--- src/rtl/mac_driver.sv ---
// mac_driver: buffers upstream operand pairs and feeds them to a MAC.
// It then returns the settled accumulator value as a single result beat.
// Optional issue watchdog: define MAC_DRIVER_TIMEOUT_EN.
module mac_driver #(
   parameter int FIFO_DEPTH  = 4,
   parameter int TIMEOUT_CYC = 256
) (
   input  logic        clk,
   input  logic        rst_n,
   input  logic        start,
   input  logic        mode_int,
   input  logic [7:0]  len,
   input  logic        op_valid,
   output logic        op_ready,
   input  logic [15:0] op_a,
   input  logic [15:0] op_b,
   output logic        mac_float_int,
   output logic        mac_en,
   output logic        mac_data_en,
   output logic [15:0] mac_data_a,
   output logic [15:0] mac_data_b,
   input  logic        mac_over,
   input  logic [31:0] mac_out,
   output logic        res_valid,
   input  logic        res_ready,
   output logic [31:0] res_data,
   output logic        res_err,
   output logic        busy
);
   localparam int AW = $clog2(FIFO_DEPTH);
   typedef enum logic [2:0] {IDLE, CLEAR, RUN, SETTLE, RESULT} state_t;
   state_t state_q, state_d;
   logic [AW-1:0] wr_ptr_q, wr_ptr_d, rd_ptr_q, rd_ptr_d;
   logic [AW:0]   cnt_q, cnt_d;
   logic [7:0]    len_q, len_d, acc_cnt_q, acc_cnt_d, iss_cnt_q, iss_cnt_d;
   logic          mode_q, mode_d;
   logic [31:0]   res_data_q, res_data_d;
   logic [31:0]   mem_q [FIFO_DEPTH];
   logic [31:0]   head;
   logic          start_job, empty, full, push, pop, last_issue, timeout;

   assign start_job  = (state_q == IDLE) && start;
   assign empty      = (cnt_q == '0);
   assign full       = (cnt_q == (AW+1)'(FIFO_DEPTH));
   assign push       = op_valid && op_ready;
   assign pop        = (state_q == RUN) && !empty;
   assign last_issue = pop && (iss_cnt_q == len_q - 8'd1);
   assign head       = mem_q[rd_ptr_q];

   // state register
   always_ff @(posedge clk or negedge rst_n) begin
      if (!rst_n) state_q <= IDLE;
      else        state_q <= state_d;
   end

   // next-state decode; a watchdog abort leaves RUN the same way as the last issue
   always_comb begin
      state_d = state_q;
      case (state_q)
         IDLE:    state_d = start ? CLEAR : IDLE;
         CLEAR:   state_d = (len_q != 8'd0) ? RUN : SETTLE;
         RUN:     state_d = (last_issue || timeout) ? SETTLE : RUN;
         SETTLE:  state_d = mac_over ? RESULT : SETTLE;
         RESULT:  state_d = res_ready ? IDLE : RESULT;
         default: state_d = IDLE;
      endcase
   end

   // outputs decoded from state and buffer occupancy
   always_comb begin
      busy          = (state_q != IDLE);
      mac_en        = (state_q == RUN) || (state_q == SETTLE);
      mac_data_en   = pop;
      mac_data_a    = pop ? head[31:16] : 16'd0;
      mac_data_b    = pop ? head[15:0]  : 16'd0;
      mac_float_int = (state_q == IDLE) ? 1'b1 : mode_q;
      res_valid     = (state_q == RESULT);
      res_data      = res_data_q;
      op_ready      = ((state_q == CLEAR) || (state_q == RUN)) && !full && (acc_cnt_q < len_q);
   end

   // job bookkeeping and buffer pointers; a new job flushes anything left by an aborted one
   always_comb begin
      len_d      = start_job ? len : len_q;
      mode_d     = start_job ? mode_int : mode_q;
      acc_cnt_d  = start_job ? 8'd0 : acc_cnt_q + 8'(push);
      iss_cnt_d  = start_job ? 8'd0 : iss_cnt_q + 8'(pop);
      wr_ptr_d   = start_job ? '0 : wr_ptr_q + AW'(push);
      rd_ptr_d   = start_job ? '0 : rd_ptr_q + AW'(pop);
      cnt_d      = start_job ? '0 : cnt_q + (AW+1)'(push) - (AW+1)'(pop);
      res_data_d = (state_q == SETTLE && mac_over) ? ((len_q == 8'd0) ? 32'd0 : mac_out) : res_data_q;
   end

   // datapath registers
   always_ff @(posedge clk or negedge rst_n) begin
      if (!rst_n) begin
         len_q      <= 8'd0;
         mode_q     <= 1'b0;
         acc_cnt_q  <= 8'd0;
         iss_cnt_q  <= 8'd0;
         wr_ptr_q   <= '0;
         rd_ptr_q   <= '0;
         cnt_q      <= '0;
         res_data_q <= 32'd0;
      end else begin
         len_q      <= len_d;
         mode_q     <= mode_d;
         acc_cnt_q  <= acc_cnt_d;
         iss_cnt_q  <= iss_cnt_d;
         wr_ptr_q   <= wr_ptr_d;
         rd_ptr_q   <= rd_ptr_d;
         cnt_q      <= cnt_d;
         res_data_q <= res_data_d;
      end
   end

   // operand storage needs no reset: occupancy gates every read
   always_ff @(posedge clk) begin
      if (push) mem_q[wr_ptr_q] <= {op_a, op_b};
   end

`ifdef MAC_DRIVER_TIMEOUT_EN
   localparam int WW = $clog2(TIMEOUT_CYC + 1);
   logic [WW-1:0] wd_q, wd_d;
   logic          res_err_q, res_err_d;

   // watchdog counts consecutive RUN cycles without an issue
   always_comb begin
      wd_d      = (state_q == RUN && !pop) ? wd_q + WW'(1) : '0;
      timeout   = (state_q == RUN) && !pop && (wd_q == WW'(TIMEOUT_CYC - 1));
      res_err_d = start_job ? 1'b0 : (timeout ? 1'b1 : res_err_q);
   end

   // watchdog registers
   always_ff @(posedge clk or negedge rst_n) begin
      if (!rst_n) begin
         wd_q      <= '0;
         res_err_q <= 1'b0;
      end else begin
         wd_q      <= wd_d;
         res_err_q <= res_err_d;
      end
   end

   assign res_err = res_err_q;
`else
   assign timeout = 1'b0;
   assign res_err = 1'b0;
`endif
endmodule

--- config.mk ---
export PLATFORM = asap7
export DESIGN_NAME = mac_driver
export DESIGN_NICKNAME = d
export VERILOG_FILES = /design/src/rtl/mac_driver.sv
export SDC_FILE = /design/constraint.sdc
export NUM_CORES = 1
export LEC_CHECK = 0
export BUFFER_PORTS_ARGS = -buffer_cell BUFx2_ASAP7_75t_R
export CAP_MARGIN = 20
export CORE_MARGIN = 1.5
export CORE_UTILIZATION = 25
export CORNER = BC
export CTS_CLUSTER_SIZE = 10
export DETAILED_ROUTE_END_ITERATION = 10
export GPL_TIMING_DRIVEN = 0
export PLACE_DENSITY = 0.47
export SLEW_MARGIN = 25
export SYNTH_ARGS = -nofsm -noshare
export SYNTH_HDL_FRONTEND = slang
export SYNTH_SLANG_ARGS = --single-unit
--- constraint.sdc ---
# times in ps, capacitances in fF
create_clock -name clk -period 660 [get_ports clk]
set_input_delay 99 -clock clk [delete_from_list [all_inputs] [get_ports clk]]
set_output_delay 99 -clock clk [all_outputs]
set_load 1 [all_outputs]
**After elaboration in Yosys (flattened, before gate mapping)**

Memories as Yosys holds them, arrays and structs flattened.
Index checks and enable logic that the tools add are counted.
W data, S select, Z words.

- $add $sub $neg: 7
- Multiply operators: 0
- Div/mod/pow operators: 0
- Magnitude comparators: 1
- Equality and inequality tests: 6
- Shift-type cells: 0
- Muxes and demuxes: 17
- Bitwise gates (word level): 0
- Reduce and logical (&&, ||, !) cells: 16

Operators by type and width:

| operator | number |
|---|---|
| $mux W16 | 2 |
| $mux W32 | 1 |
| $add A8 B1 Y8 | 2 |
| $mux W8 | 2 |
| $pmux W3 S5 | 1 |
| $mux W3 | 3 |
| $eq A8 B8 Y1 | 1 |
| $logic_not A8 Y1 | 1 |
| $lt A8 B8 Y1 | 1 |
| $reduce_bool A8 Y1 | 1 |
| $sub A8 B1 Y8 const B | 1 |
| $logic_and A1 B1 Y1 | 7 |
| $eq A3 B2 Y1 const B | 2 |
| $eq A3 B3 Y1 const B | 2 |
| $logic_not A3 Y1 | 2 |
| $mux W1 | 6 |
| $add A2 B1 Y2 | 2 |
| $mux W2 | 2 |
| $add A3 B1 Y3 | 1 |
| $eq A3 B1 Y1 const B | 1 |
| $reduce_bool A3 Y1 | 1 |
| $sub A3 B1 Y3 | 1 |
| $logic_not A1 Y1 | 2 |
| $logic_or A1 B1 Y1 | 2 |

- Flip-flop bits (word level): 67
- Bits in latches: 0
- Memory bits (writable): 128
- Memory bits (read-only): 0
- Bits of input ports: 79
- Word-level logic and storage cells: 57
- Memories kept: 1

Memories:

| name | depth | width | rd ports | clocked after Yosys merged registers in | write ports | RTL line | source |
|---|---|---|---|---|---|---|---|
| mem_q | 4 | 32 | 1 | 0 | 1 | 38 | `logic [31:0] mem_q [FIFO_DEPTH];` |

**Logic depth before layout (Yosys ltp)**

Gate-level depths: netlist of run 1.

- Depth in word-level cells: 8
- Mapped depth: 12
- Mapped depth without buffers: 10

**Least setup slack after synthesis of run 1**

OpenSTA, ideal clock, no wires.

- Path kind: register -> register
- Start: register len_q[6]
- End: register cnt_q[2]
- Data arrival time: 284.0 ps
- Required time: 645.4 ps
- Slack: 361.3 ps
- Cell stages (with the launch flop): 12
- Path buffers: 1
- Clock period less this slack: 298.7 ps
- Path through: DFFASRHQNx1 -> XNOR2x2 -> OA211x2 -> OA211x2 -> OA21x2 -> BUFx3 -> OA21x2 -> OAI21x1 -> FAx1 -> XNOR2x2 -> XNOR2x2 -> AND2x2

- Cells in the longest elaborated chain, start to end: 6

RTL lines:

| element | RTL line | source |
|---|---|---|
| from (decl) | 35 | `logic [7:0] len_q, len_d, acc_cnt_q, acc_cnt_d, iss_cnt_q, iss_cnt_d;` |
| from (signal assigned) | 106 | `len_q <= len_d;` |
| $lt A8 B8 Y1 | 79 | `op_ready = ((state_q == CLEAR) \|\| (state_q == RUN)) && !full && (acc_cnt_q < len_q);` |
| $logic_and A1 B1 Y1 | 79 |  |
| $logic_and A1 B1 Y1 | 45 | `assign push = op_valid && op_ready;` |
| $add A3 B1 Y3 | 90 | `cnt_d = start_job ? '0 : cnt_q + (AW+1)'(push) - (AW+1)'(pop);` |
| $sub A3 B1 Y3 | 90 |  |
| $mux W3 | 90 |  |
| net cnt_d[2] | 34 | `logic [AW:0] cnt_q, cnt_d;` |
| to (signal assigned) | 112 | `cnt_q <= cnt_d;` |
| to (decl) | 34 |  |

The timed path passes the listed nets, and every way through them passes these cells.
A chain may end at the register's enable or synchronous reset.

**Worst setup path after layout of run 1**

- Start: register len_q[6]
- End: output port op_ready

- Cells in the longest elaborated chain, start to end: 2

RTL lines:

| element | RTL line | source |
|---|---|---|
| $lt A8 B8 Y1 | 79 |  |
| $logic_and A1 B1 Y1 | 79 |  |
| to (decl) | 14 | `output logic op_ready,` |

No other way between the ends.

==> run summary, run 1 <==
IO Pins: 150
Routed Antenna Nets: 0
Synthesized flop and latch total: 195
Vias in the first global route: 9709
TritonRoute pass-1 iters: 4
Setup Skew: 7.02 ps
Fmax: 2600 MHz
Final setup viols: 0
H-tree depth reported by CTS: 4
Minimum clock period: 384 ps
Largest net degree at the start of global routing: 32
Starting density of the core: 25.4%
TritonCTS clock tree: built
Max VDD drop: 0.00308 V
Worst-skew pair later-pin latency: 64 ps
Root buffer cell: BUFx8
Register area share after synthesis: 43.4%
Relative slew slack: 80.2%
GP Congestion: 0.542
Num CTS Buffers: 17
Die Height: 27.0 um
CP arrival: 285 ps
Syn_area_per_cell: 0.129 sq um
Count of final hold-check violations: 0
DRC: 0
Buffers & Inverters on Critical Path: 2
RSZ-0062 raised after global routing: false
Fillers: 2670
Detailed Place HPWL: 2780 um
Initial drt markers: 259
CP required: 561 ps
Die ar.: 731 sq um
Max incr delay on CP: 57 ps
Longest Clk Path Bufs: 2
Via count: 10700
Status: complete, no violations
Synth warn: 1
Final #Nets: 1439
Crit share post-route: 58.3%
Most common cell after layout, fill and taps aside: BUFx2
CP top delay family: compound AO/OA/AOI/OAI gates
Post-Place Worst Slack: 340 ps
Worst slew pin tran: 63.4 ps
Post-Synthesis Cells: 1124
Setup ws final: 276 ps
Worst Hold Class: primary input to asynchronous set/reset pin
Worst-path clk slew: 12 ps
Fin. max-slew vios: 0
Clock tree sinks: 195
Core box area: 570 sq um
CP max FO: 10
First-pass GRT wire length: 5670 um
Post-CTS Resized: 0
Synth cell types: 36
Grt total ovfl: 0
FP Rows: 88
Routed WL: 3850 um
DR vias/cell: 6.93
Share of cells above drive strength 1: 39.9%
DIE WIDTH: 27.0 um
Number of setup buffers added after CTS: 0
Critical-path cell list: XNOR2x2 > OA211x2 > OA211x2 > OAI21x1 > BUFx2 > AND3x1 > BUFx2
Hold Buf Count CTS: 0
Area grow syn2layout: 18.9%
Leak pwr: 100 nW
Routed len/inst: 2.49 um
WS Path Type: flop to primary output
Tot GR Track Use: 6.31%
Syn Std Cell Area: 144 sq um
Most frequent cells in the layout: BUFx2 (193), INVx1 (190), OA21x2 (167), OR3x1 (142), DFFHQNx1 (128)
Port buffer count: 148
Maxcap violations: 0
CP startpoint kind: flop
Critical Path End Type: primary output
Pwr Density: 16200 nW/um^2
Total power: 2.78 mW
Total negative slack: 0 ps
# diodes: 0
Crit-path slowest cell: DFFASRHQNx1
==> state kept, by name (all words and copies together), names as in the netlist <==
register   cells
len_q          8
mem_q        128
wr_ptr_q       2
mode_q         1
acc_cnt_q      8
iss_cnt_q      8
cnt_q          3
res_data      32
state_q        3
rd_ptr_q       2
==> synth_stat cells <==
cell type	instances	area (sq um)
AO31x2	2	0.467
TIELOx1	1	0.0437
BUFx2	42	3.06
BUFx6f	31	4.52
OR2x2	2	0.175
NOR2x2	4	0.583
DFFASRHQNx1	67	25.4
AOI21x1	3	0.350
XNOR2x1	1	0.175
NOR2x1	10	0.875
OR4x1	5	0.510
OA22x2	1	0.146
OR3x1	142	12.4
AND2x4	1	0.146
AOI22x1	1	0.146
AO22x1	3	0.394
INVx2	1	0.0583
OA211x2	73	8.51
OAI21x1	9	1.05
XOR2x2	4	0.642
AND3x1	59	5.16
AO221x1	1	0.146
OA21x2	167	17.0
OR5x1	5	0.583
TIEHIx1	1	0.0437
AO21x1	50	4.37
INVx1	190	8.31
FAx1	1	0.204
DFFHQNx1	128	37.3
AND2x2	12	1.05
NOR3x1	3	0.481
AND4x1	3	0.306
NAND2x1	75	6.56
NAND3x1	1	0.160
BUFx3	13	1.14
XNOR2x2	12	1.92
==> cells by family after synthesis <==
| group | after synthesis | synth area share [%] |
|---|---|---|
| adders and majority gates | 1 | 0.141 |
| xor gates and xnor gates | 17 | 1.90 |
| buffers and inverters | 277 | 11.8 |
| and+or+nand+nor | 322 | 20.1 |
| other | 2 | 0.0605 |
| DFF | 195 | 43.4 |
| AOI/OAI and AO/OA | 310 | 22.6 |
==> metal layers <==
layer	global-route usage [%]	vias up	routed length [um]
M3	11.7	541	1730
M1	-	4130	-
M5	2.09	0	130
M2	14.5	5969	1650
M4	2.68	84	334
M7	0	-	0
M6	0	0	0
==> worst reg2reg max path: cells and delay by family (launching register included) <==
family,cells,stage delay [ps]
AND/OR/NAND/NOR,1,14
AO/OA/AOI/OAI,5,120
XOR/XNOR,3,74
flip-flops,1,57
buffers and inverters,1,26
adder cells (fa/ha/maj),1,16
==> report_power, final <==
group          internal, mW  leakage [nW]  total, mW  switching, mW
Sequential            0.817          26.4      0.935          0.118
Clock                 0.269          6.83      0.475          0.206
Combinational         0.750          67.1       1.37          0.621
Total                  1.84           100       2.78          0.944
==> per-stage QoR <==
step	std cells	utilization [%]	hold WS [ps]	instance area [sq um]
floorplan	1190	-	40.0	147
global placement	1514	28.7	42.4	163
detailed placement	1516	28.8	43.0	164
CTS	1548	30.2	32.5	172
global route	1548	30.2	34.0	172
finish	1548	30.2	37.9	172
==> final cells by class <==
class	count	area [sq um]	area share (%)
Tap cell	176	5.13	2.99
Clock inverter	9	1.81	1.05
Multi-Input combinational cell	650	64.6	37.6
Tie cell	68	2.97	1.73
Timing Repair Buffer	150	11.4	6.65
Buffer	86	8.72	5.08
Inverter	191	8.37	4.87
Sequential cell	195	62.7	36.5
Clock buffer	23	6.02	3.51
==> worst paths after layout <==
kind	startpoint	endpoint	slack [ps]	cells past startpoint
setup reg to reg	len_q[6]$_DFFE_PN0P_	cnt_q[2]$_DFF_PN0_	338	11
hold reg to reg	acc_cnt_q[5]$_DFF_PN0_	acc_cnt_q[5]$_DFF_PN0_	43	1
hold / removal	rst_n	state_q[2]$_DFF_PN0_	38	1
setup / recovery	len_q[6]$_DFFE_PN0P_	op_ready	276	7
min in group clk	acc_cnt_q[5]$_DFF_PN0_	acc_cnt_q[5]$_DFF_PN0_	43	1
max in group asynchronous	rst_n	res_data[18]$_DFFE_PN0P_	568	2
(Power assumes the default switching activity.)
==> run 2: changes to the inputs <==
clock period = 392 ps   (was 660 ps; I/O delays follow)
==> run 2 against run 1 <==
Against the previous run: utilization hardly changed; wire length is essentially flat; sequential share of layout area about the same; combinational power increased by 69%; register-to-register slack worse by 270 ps; global-route usage about the same; sequential cell count did not move; cell area hardly changed.
==> run summary, run 2 (synthesis results as in run 1) <==
Via count: 10700
Die Height: 27.0 um
CP max FO: 10
GP Congestion: 0.542
CP required: 333 ps
Hold slack: 9.05 ps
WS Path Type: flop to primary output
First-pass GRT wire length: 5670 um
Initial drt markers: 259
Dpl cells: 1516
Crit-path slowest cell: DFFASRHQNx1
Grt total ovfl: 0
Relative slew slack: 80.5%
Clock tree sinks: 195
Maxcap violations: 0
Share of cells above drive strength 1: 39.9%
Leak pwr: 100 nW
DR vias/cell: 6.94
Worst Hold Class: primary input to asynchronous set/reset pin
Starting density of the core: 25.4%
FP Rows: 88
RSZ-0062 raised after global routing: false
Port buffer count: 148
Critical Path End Type: primary output
Die ar.: 731 sq um
DRC: 0
Most common cell after layout, fill and taps aside: BUFx2
Most frequent cells in the layout: BUFx2 (194), INVx1 (190), OA21x2 (167), OR3x1 (142), DFFHQNx1 (128)
Worst flop-to-flop path startpoint: len_q[6]$_DFFE_PN0P_
Post-Place Worst Slack: 75.0 ps
Setup Skew: 7.02 ps
Largest net degree at the start of global routing: 32
Num CTS Buffers: 17
Detailed Place HPWL: 2780 um
Worst slew pin tran: 62.5 ps
Max incr delay on CP: 57 ps
Fin. max-slew vios: 0
Worst reg2reg path depth: 11
Max VDD drop: 0.00519 V
Worst-path clk slew: 12 ps
# diodes: 0
Status: complete, no violations
Pwr Density: 27200 nW/um^2
Critical-path cell list: XNOR2x2 > OA211x2 > OA211x2 > OAI21x1 > BUFx2 > AND3x1 > BUFx2
Top reg by flops: mem_q
IO Pins: 150
Worst-skew pair later-pin latency: 64 ps
Tot GR Track Use: 6.31%
Final setup viols: 0
Longest Clk Path Bufs: 2
Minimum clock period: 344 ps
H-tree depth reported by CTS: 4
DIE WIDTH: 27.0 um
Vias in the first global route: 9715
Final cell count without fillers: 1549
Worst R2R Setup Slack: 70 ps
Routed Antenna Nets: 0
CP startpoint kind: flop
Routed WL: 3860 um
R2r endpoint: cnt_q[2]$_DFF_PN0_
Core box area: 570 sq um
TritonRoute pass-1 iters: 4
Final #Nets: 1440
TritonCTS clock tree: built
Setup ws final: 47.5 ps
Root buffer cell: BUFx8
Area grow syn2layout: 18.9%
Buffers & Inverters on Critical Path: 2
Post-CTS Resized: 0
CP top delay family: compound AO/OA/AOI/OAI gates
CP arrival: 286 ps
Fillers: 2671
Total negative slack: 0 ps
Fmax: 2900 MHz
Count of final hold-check violations: 0
Crit share post-route: 87.9%
Routed len/inst: 2.49 um
Largest register FFs: 128
run 2: changes by cell type in the layout (fill, tap and decap cells not counted):
cell,delta
BUFx2,+1
run 2: layout make-up:
cell class	count	area (sq um)	area share [%]
clock buffers	23	6.02	3.50
well taps	176	5.13	2.99
flip-flops and latches	195	62.7	36.5
inverters	191	8.37	4.87
plain buffers	86	8.72	5.07
multi-input cells	650	64.6	37.6
repair buffers	151	11.5	6.69
clock inverters	9	1.81	1.05
tie cells	68	2.97	1.73
run 2: routing by layer:
metal | part of all wire [%] | GRT usage (%) | wire length, um
M4 | 8.9 | 2.66 | 343
M5 | 3.4 | 2.09 | 130
M6 | 0 | 0 | 0
M2 | 43 | 14.5 | 1650
M3 | 45 | 11.7 | 1730
M7 | 0 | 0 | 0
run 2: how the worst max path moves through the flow:
stage | startpoint | endpoint | slack [ps] | cells past startpoint
floorplan | len_q[6]$_DFFE_PN0P_ | cnt_q[2]$_DFF_PN0_ | 93 | 11
CTS | len_q[6]$_DFFE_PN0P_ | op_ready | 42 | 7
detailed placement | len_q[6]$_DFFE_PN0P_ | cnt_q[2]$_DFF_PN0_ | 75 | 11
global route | len_q[6]$_DFFE_PN0P_ | op_ready | 37 | 7
finish | len_q[6]$_DFFE_PN0P_ | op_ready | 48 | 7
global placement | len_q[6]$_DFFE_PN0P_ | cnt_q[2]$_DFF_PN0_ | 76 | 11
run 2: stage by stage:
| stage | utilization [%] | power (mW) | instance area, sq um |
|---|---|---|---|
| finish | 30.2 | 4.68 | 172 |
| global route | 30.2 | 4.86 | 172 |
| CTS | 30.2 | 4.72 | 172 |
| detailed placement | 28.8 | 3.92 | 164 |
| global placement | 28.7 | 3.91 | 163 |
| floorplan | - | 3.44 | 147 |
run 2: where the power goes:
part | leakage (nW) | switching (mW) | internal, mW | total (mW)
registers | 26.4 | 0.198 | 1.38 | 1.57
logic | 67.1 | 1.04 | 1.26 | 2.31
clock network | 6.83 | 0.347 | 0.453 | 0.800
run 2: repair_timing:
item	4_1_cts	5_1_grt
hold endpoints to repair	6	0
hold buffers	1	0
setup buffers	0	0
==> run 3: changes to the inputs <==
CELL_PAD_IN_SITES_DETAIL_PLACEMENT = 0   (was unset)
CELL_PAD_IN_SITES_GLOBAL_PLACEMENT = 2   (was unset)
PLACE_DENSITY = 0.63   (was 0.47)
==> run 3 against run 2 <==
Against the previous run: sequential cell count is the same; hold slack lost 1.1 ps; setup slack improved by 1.8 ps; clock power fell by 2%; power down 0.28%; combinational power barely moved; cell area decreased by 0.31%; global-route usage rose by 0.23 points; via count decreased by 0.95%; die area stayed put; largest power group unchanged.
==> run summary, run 3 (synthesis results as in run 1) <==
Status: complete, no violations
DRC: 0
H-tree depth reported by CTS: 4
Largest register FFs: 128
Design area: 171 sq um
Most common cell after layout, fill and taps aside: BUFx2
Post-placement cell area: 164 sq um
Leak pwr: 100 nW
CP endpoint: op_ready
Most frequent cells in the layout: BUFx2 (195), INVx1 (190), OA21x2 (167), OR3x1 (142), DFFHQNx1 (128)
Die ar.: 731 sq um
Crit share post-route: 87.4%
FF/Latch Area: 62.7 sq um
Via count: 10600
Post-Place Worst Slack: 77.4 ps
Routed WL: 3960 um
Worst R2R Setup Slack: 74 ps
Minimum clock period: 343 ps
Initial drt markers: 165
RSZ-0062 raised after global routing: false
Worst-path clk slew: 11 ps
CP arrival: 284 ps
Count of final hold-check violations: 0
GP Congestion: 0.537
Share of cells above drive strength 1: 39.9%
Worst reg2reg path depth: 11
Vias in the first global route: 9646
Worst slew pin tran: 71.8 ps
Routed Antenna Nets: 0
WS Path Type: flop to primary output
Num CTS Buffers: 17
Fmax: 2920 MHz
DIE WIDTH: 27.0 um
Total power: 4.67 mW
R2r endpoint: cnt_q[2]$_DFF_PN0_
Clock tree sinks: 195
Worst Hold Class: primary input to flop
Worst-skew pair later-pin latency: 63 ps
TritonCTS clock tree: built
Setup Skew: 6.65 ps
Port buffer count: 148
Worst Hold Path Cells: 2
Total negative slack: 0 ps
Fin. max-slew vios: 0
Final #Nets: 1440
Pwr Density: 27300 nW/um^2
Worst setup path startpoint: len_q[6]$_DFFE_PN0P_
Routed len/inst: 2.56 um
DR vias/cell: 6.87
IO Pins: 150
Fillers: 2760
Relative slew slack: 77.6%
Largest net degree at the start of global routing: 31
CP required: 333 ps
Max VDD drop: 0.00514 V
Detailed Place HPWL: 2860 um
Worst flop-to-flop path startpoint: len_q[6]$_DFFE_PN0P_
Die Height: 27.0 um
Final setup viols: 0
Maxcap violations: 0
# diodes: 0
CP startpoint kind: flop
First-pass GRT wire length: 5800 um
Area grow syn2layout: 18.6%
FP Rows: 88
Multi-input logic area: 64.6 sq um
Critical Path End Type: primary output
Tot GR Track Use: 6.54%
CP max FO: 10
Core box area: 570 sq um
Top reg by flops: mem_q
Grt total ovfl: 0
TritonRoute pass-1 iters: 4
Starting density of the core: 25.4%
Longest Clk Path Bufs: 2
Setup ws final: 49.3 ps
Root buffer cell: BUFx8
## run 3: how the worst min path moves through the flow
stage | from | endpoint | slack (ps)
floorplan | acc_cnt_q[5]$_DFF_PN0_ | acc_cnt_q[5]$_DFF_PN0_ | 40
global placement | acc_cnt_q[5]$_DFF_PN0_ | acc_cnt_q[5]$_DFF_PN0_ | 42
detailed placement | acc_cnt_q[5]$_DFF_PN0_ | acc_cnt_q[5]$_DFF_PN0_ | 42
CTS | len[5] | len_q[5]$_DFFE_PN0P_ | 2
global route | len[5] | len_q[5]$_DFFE_PN0P_ | 5
finish | len[5] | len_q[5]$_DFFE_PN0P_ | 8
## run 3: layout make-up
cell class                 count  area share (%)
tap                          176            3.00
inverter                     191            4.89
clock inverter                 8           0.715
timing repair buffer         151            6.72
buffer                        86            5.09
clock buffer                  24            3.54
multi-input combinational    650            37.7
sequential                   195            36.6
tie                           68            1.74
## run 3: power by group
part | switching (mW) | leakage, nW | internal, mW | total [mW]
clock network | 0.337 | 6.64 | 0.449 | 0.786
logic | 1.05 | 67.1 | 1.26 | 2.31
registers | 0.198 | 26.4 | 1.38 | 1.57
total | 1.58 | 100 | 3.09 | 4.67
## run 3: through the flow
| stage | hold WS, ps | instances | utilization (%) |
|---|---|---|---|
| after floorplan | 40.0 | 1190 | - |
| after global placement | 42.4 | 1514 | 28.7 |
| after detailed placement | 41.9 | 1516 | 28.8 |
| after CTS | 1.87 | 1549 | 30.1 |
| after global routing | 4.61 | 1549 | 30.1 |
| final | 7.95 | 1549 | 30.1 |
## run 3: per-layer routing
layer / GRT usage [%] / wire, um / up-vias
M6: 0 / 0 / 0
M2: 15.0 / 1710 / 5964
M7: 0 / 0 / -
M3: 12.2 / 1800 / 469
M4: 2.53 / 314 / 82
M5: 2.35 / 132 / 0
M1: - / - / 4132
## run 3: repair_timing
item                      CTS  global route
hold endpoints to repair    4             0
gates resized for setup     0             0
setup buffers               0             0
hold buffers                1             0
## run 3: critical path: stages, from the launching register on
cell	delay (ps)
DFFASRHQNx1	55
XNOR2x2	29
OA211x2	29
OA211x2	30
OAI21x1	9
BUFx2	27
AND3x1	25
BUFx2	15
